`config.mk`:
```
export PLATFORM = ihp-sg13g2
export DESIGN_NAME = sub4b_serial
export DESIGN_NICKNAME = d
export VERILOG_FILES = /design/src/rtl/sub4b_serial.sv
export SDC_FILE = /design/constraint.sdc
export NUM_CORES = 1
export LEC_CHECK = 0
export ABC_AREA = 1
export BUFFER_PORTS_ARGS = -buffer_cell sg13g2_buf_2
export CAP_MARGIN = 20
export CORE_AREA = 25 25 88 91
export DETAILED_ROUTE_END_ITERATION = 8
export DIE_AREA = 0 0 113 116
export PLACE_DENSITY = 0.7
export SLEW_MARGIN = 20
export SYNTH_ARGS = -nofsm -noshare
export SYNTH_HDL_FRONTEND = slang
export SYNTH_SLANG_ARGS = --single-unit
```
`constraint.sdc`:
```
create_clock -name clk -period 0.8 [get_ports clk]
set_input_delay 0.16 -clock clk [delete_from_list [all_inputs] [get_ports clk]]
set_output_delay 0.16 -clock clk [all_outputs]
set_load 0.01 [all_outputs]
```
`src/rtl/sub4b_serial.sv`:
```
// Bit-serial subtractor: D = A - B - Bi (mod 2^WIDTH), one bit per clock,
// LSB first, with a start/busy/done handshake. D and Bo hold the last
// result until the next completion or reset.
module sub4b_serial #(
  parameter int WIDTH = 4
) (
  input  logic             clk,
  input  logic             rst_n,
  input  logic             start,
  input  logic [WIDTH-1:0] A,
  input  logic [WIDTH-1:0] B,
  input  logic             Bi,
  output logic [WIDTH-1:0] D,
  output logic             Bo,
  output logic             busy,
  output logic             done
);

  localparam int CW = $clog2(WIDTH);
  localparam logic [CW-1:0] LAST = CW'(WIDTH - 1);

  typedef enum logic [1:0] {
    IDLE = 2'd0,
    RUN  = 2'd1,
    DONE = 2'd2
  } state_t;

  state_t           state;
  state_t           state_nxt;

  logic [WIDTH-1:0] ra;
  logic [WIDTH-1:0] rb;
  logic [WIDTH-1:0] rd;
  logic             br;
  logic [CW-1:0]    cnt;

  logic             d_bit;
  logic             br_nxt;
  logic [WIDTH-1:0] rd_nxt;
  logic             last;
  logic             accept;

  // One full-subtractor slice on the current LSBs plus the shifted result.
  always_comb begin
    d_bit  = ra[0] ^ rb[0] ^ br;
    br_nxt = (~ra[0] & rb[0]) | (~ra[0] & br) | (rb[0] & br);
    rd_nxt = {d_bit, rd[WIDTH-1:1]};
    last   = (cnt == LAST);
    accept = start && ((state == IDLE) || (state == DONE));
  end

  // State register.
  always_ff @(posedge clk or negedge rst_n) begin
    if (!rst_n) begin
      state <= IDLE;
    end else begin
      state <= state_nxt;
    end
  end

  // Next-state and handshake outputs.
  always_comb begin
    state_nxt = state;
    busy      = 1'b0;
    done      = 1'b0;
    case (state)
      IDLE: begin
        if (start) state_nxt = RUN;
      end
      RUN: begin
        busy = 1'b1;
        if (last) state_nxt = DONE;
      end
      DONE: begin
        done      = 1'b1;
        state_nxt = start ? RUN : IDLE;
      end
      default: state_nxt = IDLE;
    endcase
  end

  // Operand capture, serial datapath and result registers.
  always_ff @(posedge clk or negedge rst_n) begin
    if (!rst_n) begin
      ra  <= '0;
      rb  <= '0;
      rd  <= '0;
      br  <= 1'b0;
      cnt <= '0;
      D   <= '0;
      Bo  <= 1'b0;
    end else if (state == RUN) begin
      ra  <= ra >> 1;
      rb  <= rb >> 1;
      br  <= br_nxt;
      rd  <= rd_nxt;
      cnt <= cnt + 1'b1;
      if (last) begin
        D  <= rd_nxt;
        Bo <= br_nxt;
      end
    end else if (accept) begin
      ra  <= A;
      rb  <= B;
      br  <= Bi;
      rd  <= '0;
      cnt <= '0;
    end
  end

endmodule
```
# Yosys cells after proc, flatten, opt, wreduce, memory -nomap -nowiden
# Cells that the tools add are included.
# totals
inputBits	12
elab_cells	44
mem_count	0
mem_bits_ro	0
register_bits	22
latch_bits	0
mem_bits_rw	0
# op_classes
shifts	0
n_mul	0
n_bitwise	8
n_reduce_logical	6
n_addsub	1
n_eq_ne	5
div_mod_pow	0
n_lt_le_gt_ge	0
muxes	16
# ops
op	count
$mux W4	6
$mux W2	4
$pmux W2 S3	1
$mux W1	5
$eq A2 B2 Y1 const B	2
$ne A2 B2 Y1 const B	2
$reduce_and A2 Y1	2
$and A1 B1 Y1	3
$add A2 B1 Y2 const B	1
$eq A2 B1 Y1 const B	1
$logic_not A2 Y1	1
$or A1 B1 Y1	2
$reduce_bool A2 Y1	1
$xor A1 B1 Y1	2
$logic_and A1 B1 Y1	1
$logic_or A1 B1 Y1	1
$not A1 Y1	1

# Depth between registers and ports, before layout
# Gate-level depths: netlist (run 1).
# logic_depth
ltp_word	5
mapped_depth	6
mapped_depth_nobuf	6

# Least setup slack after synthesis (run 1)
# No wires, ideal clock.
# synth_timing
path_type	register to register
start	register state[1]
end	register D[0]
t_required_ns	0.678
path_stages_with_launch	5
period_less_slack_ns	0.776
arrival_ns	0.654
path_slack_ns	0.024
setup_time_ns	0.122
path_cell_list	dfrbpq_1 -> inv_4 -> nand2_2 -> nor2_2 -> mux2_1
# synth_between
elab_chain_cells	2
# synth_lines
item	line_no	rtl
from (decl)	28	state_t state;
from (signal assigned)	57	state <= state_nxt;
$eq A2 B1 Y1	92	end else if (state == RUN) begin
$reduce_and A2 Y1 (no source line)	--	
to (signal assigned)	99	D <= rd_nxt;
to (decl)	13	output logic [WIDTH-1:0] D,
# No other way between the ends.
# A chain may end at the register's enable or synchronous reset.

# Worst setup path after layout (run 1)
# layout_timing
start	register state[0]
end	register D[2]
# The elaborated chain is that of the path after synthesis.

==> metrics.md, run 1 <==
| Metric | Value |
|---|---|
| Critical path cell sequence | `buf_8 -> nand2_2 -> nor2_2 -> mux2_1` |
| Metal2 WL | `between 1500 and 2000 um` |
| Antenna violations before repair | `0` |
| Cells after synthesis | `between 100 and 150` |
| Die width | `113 um` |
| Worst Skew | `just over 0.009 ns` |
| IO Pins | `19` |
| Detailed router's first-iteration violation count | `38` |
| Minimum period implied by the final worst setup slack | `~0.86 ns` |
| Register bit total from synthesis | `21` |
| Crit path max fanout | `7` |
| First-pass GRT wire length | `~5300 um` |
| Total congestion overflow | `0` |
| Antenna-violating nets left | `0` |
| Hold Crit Start | `B[3]` |
| DP HPWL | `roughly 2400 um` |
| Initial cell density of the core | `between 40% and 50%` |
| Remaining DRCs | `0` |
| Crit path largest cell delay | `roughly 0.23 ns` |
| RSZ-0062 raised after global routing | `yes` |
| Status | `complete, but fails checks` |
| Maxcap violations | `0` |
| Crit path launch | `state[0]$_DFFE_PN0P_` |
| Leak | `123 nW` |
| Max-slew violation count | `0` |
| WL final | `3280 um` |
| Worst r2r src | `state[0]$_DFFE_PN0P_` |
| Pins over their fanout limit | `0` |
| Clock Latency Late Sink | `approximately 0.20 ns` |
| Fin nets | `about 160` |
| Synth Area per Inst | `16.4 um2` |
| Tightest Hold Check Type | `primary input to flop` |
| TritonCTS buffer count | `5` |
| # setup viols final | `15` |
| Syn_nets | `between 100 and 150` |
| CTS tree | `built` |
| Critical path class | `flop to flop` |
| Largest net degree at the start of global routing | `9` |
| Failing checks | `setup timing` |
| Synth unique cells | `18` |
| Area of the core | `4010 um2` |
| Die height | `approximately 120 um` |
| Share of layout cells above drive strength 1 | `~29%` |
| Power, Total | `approximately 4.4 mW` |
| Clock Path Buffers | `2` |
| Vias in the first global route | `between 800 and 900` |
| Worst-case vdd ir drop | `0.0132 V` |
| DP Cell Count | `approximately 130` |
| Port buffer count | `18` |
| DR vias | `~800` |
| Tap Cells | `0` |
| CTS root buf | `buf_2` |
| Synthesized area | `1760 um2` |
| Routed WL per cell | `about 22 um` |
| CTS H-tree lvls | `2` |
| Die ar. | `around 13000 um2` |
| WP data required | `0.89 ns` |
| Metal4 WL | `about 29 um` |
| CTS sink cnt | `21` |
| N_diodes | `0` |
| Metal3 WL | `approximately 1500 um` |
| Via density | `about 5.3` |
| Clk slew on worst S/H paths | `approximately 0.070 ns` |
| Site row count | `17` |
| Hold Vio Cnt, Final | `0` |
| CP max stage cell | `dfrbpq_2` |
| Gr usage total | `under 10%` |
| Register area share after synthesis | `58.5%` |
| Crit path DAT | `roughly 0.95 ns` |
| Tcrit/Tclk final | `108%` |
| Area Overhead vs Synth | `26.0%` |
| Measured slew at the worst slew-check pin | `about 0.16 ns` |
| Fmax | `~1.2 GHz` |
| RD Place Congestion | `between 0.4 and 0.5` |
| Post-route worst setup slack | `-0.0617 ns` |
| TritonRoute pass-1 iters | `4` |
| Finished Layout Cells | `150` |
| CP startpoint kind | `flop` |
| YS warnings | `1` |
| Power density cells | `approximately 2000 nW/um2` |
| Rel. slew slack | `a little over nine tenths` |
| Endpoint class of the critical path | `flop` |
==> power by group <==
group	internal, mW	total (mW)	switching (mW)
registers	2.12	2.30	0.181
clock network	0.136	0.371	0.235
logic	0.846	1.71	0.863
==> per-stage QoR <==
| step | setup TNS (ns) | util [%] | cell area [um2] | hold WS (ns) | worst slack [ns] |
|---|---|---|---|---|---|
| after global placement | 0 | 50.0 | 2010 | 0.278 | 0.0428 |
| after floorplan | 0 | - | 1760 | 0.257 | 0.0241 |
| after detailed placement | 0 | 50.0 | 2010 | 0.281 | 0.00873 |
| final | -0.502 | 55.3 | 2220 | 0.126 | -0.0617 |
| after global routing | -1.99 | 55.3 | 2220 | 0.106 | -0.135 |
| after CTS | -0.296 | 54.7 | 2190 | 0.124 | -0.0542 |
==> cell usage after synthesis <==
cell	n	area share [%]
a21oi_1	2	1.0
buf_2	1	0.52
buf_8	1	1.3
dfrbpq_1	21	58
inv_1	13	4.0
inv_2	1	0.41
inv_4	1	0.62
mux2_1	2	2.1
nand2_1	24	9.9
nand2_2	3	1.9
nand2b_1	5	2.6
nand3_1	9	4.6
nor2_1	6	2.5
nor2_2	2	1.2
nor3_1	2	1.0
o21ai_1	12	6.2
xnor2_1	1	0.82
xor2_1	1	0.82
==> cells by family after synthesis <==
| logic type | share of synthesized area, % |
|---|---|
| multiplexers | 2.06 |
| AND/OR/NAND/NOR | 23.7 |
| flip-flops | 58.5 |
| XOR/XNOR | 1.65 |
| buffers and inverters | 6.91 |
| AO/OA/AOI/OAI | 7.22 |
==> layer usage <==
layer / track usage [%] / part of all wire [%]
Metal2: 9.39 / 53
Metal3: 6.16 / 46
Metal4: 0 / 0.89
Metal5: 0 / 0
==> state kept, by name, indices dropped and copies added (netlist names) <==
| name | flops |
|---|---|
| br | 1 |
| D | 4 |
| ra | 4 |
| cnt | 2 |
| rb | 4 |
| state | 2 |
| rd | 3 |
| Bo | 1 |
==> critical path, delay by kind of cell (launching register included) <==
family | cells | cell delay (ns)
AND/OR/NAND/NOR | 2 | 0.24
multiplexers | 1 | 0.19
buffers and inverters | 1 | 0.08
flip-flops | 1 | 0.23
==> cell usage in the layout, fill, tap and decap left out, drive strengths merged <==
master	n
nor2	8
inv	18
nor3	2
xor2	1
nand2	27
nand2b	5
dfrbpq	21
nand3	9
mux2	2
o21ai	12
a21oi	2
xnor2	1
buf	42
==> final cells by class <==
| cell class | instances | area, um2 |
|---|---|---|
| flip-flops and latches | 21 | 1030 |
| clock buffers | 5 | 45.4 |
| fillers | 237 | 1790 |
| multi-input cells | 69 | 613 |
| repair buffers | 37 | 414 |
| inverters | 15 | 96.2 |
| clock inverters | 3 | 16.3 |
==> worst paths after layout <==
kind                                            to  slack, ns  cells after the start
worst max-delay path              D[2]$_DFFE_PN0P_      -0.06                      4
worst min-delay path             rb[3]$_DFFE_PN0P_       0.13                      3
worst max register to register    D[2]$_DFFE_PN0P_      -0.06                      4
worst min register to register    D[1]$_DFFE_PN0P_       0.30                      2
max in group asynchronous        rd[1]$_DFFE_PN0P_       0.42                      2
min in group asynchronous       cnt[1]$_DFFE_PN0P_       0.20                      1
==> repair_timing <==
item / in CTS / in global routing
setup endpoints to repair: 5 / 22
setup buffers: 9 / 2
hold buffers: 0 / 0
pin swaps: 4 / 7
resized for setup: 10 / 3
(Power assumes the default switching activity.)
==> run 2, diff against run 1 <==
Settings changed: MAX_ROUTING_LAYER from default to Metal4.
==> metrics.md, run 2 (synthesized netlist as in run 1, its figures left out) <==
| Metric | Value |
|---|---|
| Crit path max fanout | `2 (-5)` |
| Hold Worst Slack | `0.127 ns (+0.00177 ns)` |
| Gr usage total | `5.26% (+1.4 points)` |
| R2R cell count | `4 (unchanged)` |
| CP startpoint kind | `flop` |
| Fin nets | `161 (unchanged)` |
| TNS Setup | `-0.484 ns (+0.0180 ns)` |
| Fmax | `1.16 GHz (about the same)` |
| Crit path DAT | `0.70 ns (-0.25 ns)` |
| Hold Vio Cnt, Final | `0 (unchanged)` |
| Top Registers | `D: 4 flops, ra: 4 flops, rb: 4 flops` |
| Die height | `116 um (unchanged)` |
| Tap Cells | `0 (unchanged)` |
| DP HPWL | `2390 um (unchanged)` |
| Die width | `113 um (unchanged)` |
| Rel. slew slack | `93.6% (about the same)` |
| Placed Instance Area | `2010 um2 (unchanged)` |
| Tightest Hold Check Type | `primary input to flop` |
| Hold Crit Start | `B[3]` |
| Critical path cell sequence | `inv_4 -> nor2_2 -> buf_8 -> buf_8` |
| Core Util, Final | `55.3% (unchanged)` |
| Status | `complete, but fails checks` |
| Area of the core | `4010 um2 (unchanged)` |
| Final instance area | `2220 um2 (unchanged)` |
| Share of layout cells above drive strength 1 | `28.7% (unchanged)` |
| Clock Latency Late Sink | `0.20 ns (about the same)` |
| Site row count | `17 (unchanged)` |
| Fillcell total | `237 (unchanged)` |
| Detailed router's first-iteration violation count | `40 (+5.3%)` |
| Largest net degree at the start of global routing | `9 (unchanged)` |
| Commonest non-fill, non-tap cell in the layout | `nand2_1` |
| Cell mode on critical path | `buf_8` |
| Clock Path Buffers | `2 (unchanged)` |
| Tcrit/Tclk final | `108% (about the same)` |
| CTS tree | `built` |
| TritonRoute pass-1 iters | `4 (unchanged)` |
| Antenna-violating nets left | `0 (unchanged)` |
| Power, Total | `4.37 mW (-0.16%)` |
| RD Place Congestion | `0.590 (+23%)` |
| Metal4 WL | `68 um (+130%)` |
| Measured slew at the worst slew-check pin | `0.161 ns (+0.00153 ns)` |
| N_diodes | `0 (unchanged)` |
| Maxcap violations | `0 (unchanged)` |
| Most frequent cells in the layout | `24 x nand2_1, 23 x buf_2, 19 x dfrbpq_1` |
| Remaining DRCs | `0 (unchanged)` |
| Multi-input combinational cell area | `613 um2 (unchanged)` |
| Initial cell density of the core | `43.9% (unchanged)` |
| IO Pins | `19 (unchanged)` |
| FF/Latch Area | `1030 um2 (unchanged)` |
| Critical path class | `flop to output pin` |
| Routed WL per cell | `21.8 um (-0.12%)` |
| RSZ-0062 raised after global routing | `yes` |
| DP Cell Count | `132 (unchanged)` |
| Vias in the first global route | `825 (+0.24%)` |
| Leak | `123 nW (unchanged)` |
| Max-slew violation count | `0 (unchanged)` |
| Minimum period implied by the final worst setup slack | `0.862 ns (+0.000576 ns)` |
| Metal2 WL | `1730 um (-0.80%)` |
| Worst r2r src | `state[0]$_DFFE_PN0P_` |
| Endpoint class of the critical path | `output pin` |
| CTS sink cnt | `21 (unchanged)` |
| Crit path largest cell delay | `0.23 ns (about the same)` |
| Port buffer count | `18 (unchanged)` |
| Pins over their fanout limit | `0 (unchanged)` |
| Clk slew on worst S/H paths | `0.07 ns (about the same)` |
| Area Overhead vs Synth | `26.0% (unchanged)` |
| Metal3 WL | `1480 um (-1.9%)` |
| Post-route worst setup slack | `-0.0623 ns (-0.000576 ns)` |
| Finished Layout Cells | `150 (unchanged)` |
| Total congestion overflow | `0 (unchanged)` |
| Hold path cells | `3 (unchanged)` |
| Worst-case vdd ir drop | `0.0131 V (-0.81%)` |
| CTS root buf | `buf_2` |
| CTS H-tree lvls | `2 (unchanged)` |
| Worst Skew | `0.00866 ns (-0.000559 ns)` |
| R2R Setup Slk | `-0.06 ns (about the same)` |
| Failing checks | `setup timing` |
| Power density cells | `1970 nW/um2 (-0.16%)` |
| WP data required | `0.64 ns (-0.25 ns)` |
| CP max stage cell | `dfrbpq_2` |
| First-pass GRT wire length | `5360 um (+0.26%)` |
| Die ar. | `13100 um2 (unchanged)` |
| Antenna violations before repair | `0 (unchanged)` |
| Min-Delay Endpoint | `rb[3]$_DFFE_PN0P_` |
| Via density | `5.34 (+0.38%)` |
| # setup viols final | `15 (unchanged)` |
| Crit path launch | `state[0]$_DFFE_PN0P_` |
| TritonCTS buffer count | `5 (unchanged)` |
| DR vias | `801 (+0.38%)` |
| Dpl ws | `0.00873 ns (unchanged)` |
| Worst reg2reg endpoint | `D[2]$_DFFE_PN0P_` |
| WL final | `3270 um (-0.12%)` |
[run 2: how the worst max path moves through the flow]
stage / to / slack [ns] / depth (start not counted)
after floorplan: D[0]$_DFFE_PN0P_ / 0.02 / 4
after global placement: D[2]$_DFFE_PN0P_ / 0.04 / 4
after detailed placement: D[2]$_DFFE_PN0P_ / 0.009 / 4
after CTS: busy / -0.05 / 4
after global routing: busy / -0.14 / 4
final: busy / -0.06 / 4
[run 2: cell type report]
| cell class | instances | area share, % |
|---|---|---|
| sequential | 21 | 46.6 |
| inverter | 15 | 4.34 |
| timing repair buffer | 37 | 18.7 |
| clock inverter | 3 | 0.736 |
| clock buffer | 5 | 2.05 |
| multi-input combinational | 69 | 27.7 |
[run 2: power by group]
| group | switching, mW | total [mW] | internal [mW] |
|---|---|---|---|
| clock | 0.234 | 0.370 | 0.136 |
| combinational | 0.855 | 1.70 | 0.846 |
| sequential | 0.183 | 2.30 | 2.12 |
| total | 1.27 | 4.37 | 3.10 |
[run 2: timing repair]
| item | CTS | global route |
|---|---|---|
| pin swaps | 4 | 7 |
| hold buffers | 0 | 0 |
| resized for setup | 10 | 3 |
| gates cloned | 0 | 0 |
| setup buffers | 9 | 2 |
| endpoints found under the setup margin | 5 | 22 |
[run 2: routing by layer]
layer	up-vias	global-route usage (%)	part of all wire, %
Metal1	440	-	-
Metal2	343	9.39	53
Metal3	18	6.16	45
Metal4	0	0	2.1
Metal5	-	-	0
[run 2: critical path: cells and delay by family, from the launching register on]
kind | cells | cell delay (ns)
flops | 1 | 0.23
buf+inv | 3 | 0.18
simple gates | 1 | 0.07
==> run 3, diff against run 2 <==
Settings changed: ABC_AREA 1 to default, PLACE_DENSITY 0.7 to 0.72.
==> metrics.md, run 3 <==
| Metric | Value |
|---|---|
| Most frequent cells in the layout | `24 x buf_2, 20 x dfrbpq_1, 19 x mux2_1` |
| Worst r2r src | `state[1]$_DFFE_PN0P_` |
| Fillcell total | `222 (-6.3%)` |
| First-pass GRT wire length | `4420 um (-17%)` |
| RD Place Congestion | `0.593 (+0.47%)` |
| Worst Skew | `0.00242 ns (-0.00624 ns)` |
| Synth top cells by count | `21 x dfrbpq_1, 19 x mux2_1, 6 x inv_1, 6 x o21ai_1, 5 x nand3_1` |
| Endpoint class of the critical path | `flop` |
| Hold Vio Cnt, Final | `0 (unchanged)` |
| CTS root buf | `buf_2` |
| Power density cells | `1930 nW/um2 (-1.9%)` |
| N_diodes | `0 (unchanged)` |
| Port buffer count | `18 (unchanged)` |
| Maxcap violations | `0 (unchanged)` |
| Sw Share | `23.3% (-5.8 points)` |
| Status | `complete, but fails checks` |
| Critical path class | `flop to flop` |
| Initial cell density of the core | `45.2% (+1.4 points)` |
| Measured slew at the worst slew-check pin | `0.136 ns (-0.0243 ns)` |
| Combinational share of power | `36.8% (-2.1 points)` |
| CTS H-tree lvls | `2 (unchanged)` |
| Top Registers | `D: 4 flops, ra: 4 flops, rb: 4 flops` |
| TritonRoute pass-1 iters | `4 (unchanged)` |
| Post-route worst setup slack | `-0.0756 ns (-0.0133 ns)` |
| Clock Path Buffers | `2 (unchanged)` |
| Hold Crit Start | `B[3]` |
| Synthesized area | `1810 um2 (+3.1%)` |
| Biggest area consumer among synthesized cells | `dfrbpq_1` |
| # hold bufs at CTS | `0 (unchanged)` |
| Tap Cells | `0 (unchanged)` |
| Share of layout cells above drive strength 1 | `33.0% (+4.4 points)` |
| Die height | `116 um (unchanged)` |
| Most common cell in the netlist | `dfrbpq_1` |
| DP HPWL | `2150 um (-9.8%)` |
| R2R cell count | `5 (+1)` |
| WP data required | `0.90 ns (+0.26 ns)` |
| Synth area leaders | `dfrbpq_1 57%, mux2_1 19%, o21ai_1 3.0%, buf_8 2.6%, buf_16 2.5%` |
| Min-Delay Endpoint | `rb[3]$_DFFE_PN0P_` |
| IO Pins | `19 (unchanged)` |
| Syn_nets | `90 (-24%)` |
| Total congestion overflow | `0 (unchanged)` |
| R2R Setup Slk | `-0.08 ns (about the same)` |
| TNS Setup | `-0.272 ns (+0.212 ns)` |
| P_sw | `0.951 mW (-25%)` |
| Clk slew on worst S/H paths | `0.06 ns (about the same)` |
| WL final | `2900 um (-11%)` |
| TritonCTS buffer count | `5 (unchanged)` |
| Remaining DRCs | `0 (unchanged)` |
| Crit path max fanout | `8 (+6)` |
| Tcrit/Tclk final | `109% (+1.7 points)` |
| Cells after synthesis | `78 (-27%)` |
| Gr usage total | `4.41% (-0.85 points)` |
| Dpl ws | `-0.00597 ns (-0.0147 ns)` |
| Sequential Power Share | `54.2% (+1.6 points)` |
| Hold path cells | `3 (unchanged)` |
| CP startpoint kind | `flop` |
| Pins over their fanout limit | `0 (unchanged)` |
| Register area share after synthesis | `56.7% (-1.8 points)` |
| RSZ-0062 raised after global routing | `yes` |
| Area share of the largest cell type after synthesis | `56.7% (-1.8 points)` |
| Antenna-violating nets left | `0 (unchanged)` |
| Register bit total from synthesis | `21 (unchanged)` |
| Fin nets | `123 (-24%)` |
| YS warnings | `1 (unchanged)` |
| Worst-case vdd ir drop | `0.0156 V (+19%)` |
| Largest net degree at the start of global routing | `9 (unchanged)` |
| Placed Instance Area | `1970 um2 (-1.9%)` |
| Routed WL per cell | `25.9 um (+19%)` |
| Worst reg2reg endpoint | `cnt[1]$_DFFE_PN0P_` |
| Failing checks | `setup timing` |
| Clock Latency Late Sink | `0.20 ns (about the same)` |
| Fmax | `1.14 GHz (-1.5%)` |
| Vias in the first global route | `706 (-14%)` |
| Leak | `133 nW (+7.9%)` |
| Via density | `5.66 (+6.0%)` |
| Tightest Hold Check Type | `primary input to flop` |
| Synth unique cells | `19 (+1)` |
| Site row count | `17 (unchanged)` |
| Rel. slew slack | `94.6% (+0.97 points)` |
| Detailed router's first-iteration violation count | `34 (-15%)` |
| Int Pwr | `3.13 mW (+0.95%)` |
| Commonest non-fill, non-tap cell in the layout | `buf_2` |
| Synth Area per Inst | `23.3 um2 (+41%)` |
| CTS tree | `built` |
| Clock group share of total power | `9.0% (+0.5 points)` |
| Antenna violations before repair | `0 (unchanged)` |
| Area of the core | `4010 um2 (unchanged)` |
| Die ar. | `13100 um2 (unchanged)` |
| Die width | `113 um (unchanged)` |
| # setup viols final | `17 (+2)` |
| Crit path DAT | `0.97 ns (+0.27 ns)` |
| Max-slew violation count | `0 (unchanged)` |
| Area Overhead vs Synth | `16.3%` |
| Minimum period implied by the final worst setup slack | `0.876 ns (+0.0133 ns)` |
| Synth Flop Type | `dfrbpq_1` |
| CTS sink cnt | `21 (unchanged)` |
| DR vias | `634 (-21%)` |
| Final instance area | `2110 um2 (-4.8%)` |
## run 3: area by class of cell
class / count / area, um2 / share of cell area (%)
timing repair buffer: 31 / 348 / 16.5
clock inverter: 3 / 16.3 / 0.774
multi-input combinational: 45 / 630 / 29.8
clock buffer: 5 / 45.4 / 2.15
inverter: 7 / 39.9 / 1.89
sequential: 21 / 1030 / 48.8
## run 3: metal layers
layer	global-route usage, %	routed length [um]	vias up
Metal5	-	0	-
Metal4	0	27	0
Metal3	4.14	1090	6
Metal2	9.14	1780	283
Metal1	-	-	345
## run 3: cells by family after synthesis
group | after synthesis | share of synthesized area [%]
muxes | 20 | 20.1
buffers and inverters | 12 | 8.90
xor gates and xnor gates | 2 | 1.60
AOI/OAI and AO/OA | 9 | 4.90
DFF | 21 | 56.7
and+or+nand+nor | 14 | 7.80
## run 3: per-stage QoR
stage / utilization [%] / hold slack (ns) / total power [mW] / std cells
CTS: 51.5 / 0.126 / 4.02 / 109
finish: 52.6 / 0.130 / 4.08 / 112
detailed placement: 49.1 / 0.283 / 3.55 / 101
global placement: 49.1 / 0.280 / 3.50 / 101
floorplan: - / 0.257 / 3.26 / 78
global route: 52.6 / 0.122 / 4.30 / 112
## run 3: how the worst max path moves through the flow
stage / cells after the start / end / slack (ns) / from
2_1_floorplan: 5 / cnt[1]$_DFFE_PN0P_ / 0.02 / state[0]$_DFFE_PN0P_
3_3_place_gp: 4 / D[1]$_DFFE_PN0P_ / 0.001 / state[1]$_DFFE_PN0P_
3_5_place_dp: 4 / D[1]$_DFFE_PN0P_ / -0.006 / state[1]$_DFFE_PN0P_
4_1_cts: 4 / busy / -0.05 / state[1]$_DFFE_PN0P_
5_1_grt: 4 / busy / -0.11 / state[1]$_DFFE_PN0P_
6_report: 5 / cnt[1]$_DFFE_PN0P_ / -0.08 / state[1]$_DFFE_PN0P_
## run 3: what timing repair did
item / CTS / global route
setup buffers: 0 / 3
pin swaps: 0 / 0
setup endpoints to repair: 9 / 16
gates resized for setup: 5 / 4
## run 3: power groups by stage
stage / logic [mW] / clock network (mW) / registers (mW)
2_1_floorplan: 1.04 / 0 / 2.22
3_3_place_gp: 1.28 / 0 / 2.22
3_5_place_dp: 1.32 / 0 / 2.24
4_1_cts: 1.42 / 0.377 / 2.22
5_1_grt: 1.63 / 0.416 / 2.25
6_report: 1.50 / 0.366 / 2.21
## run 3: worst max-delay path, cell delays in order, from the launching register on
cell      delay, ns
dfrbpq_1       0.19
nand2b_2       0.11
buf_1          0.10
buf_8          0.09
mux2_1         0.16
a21o_1         0.11
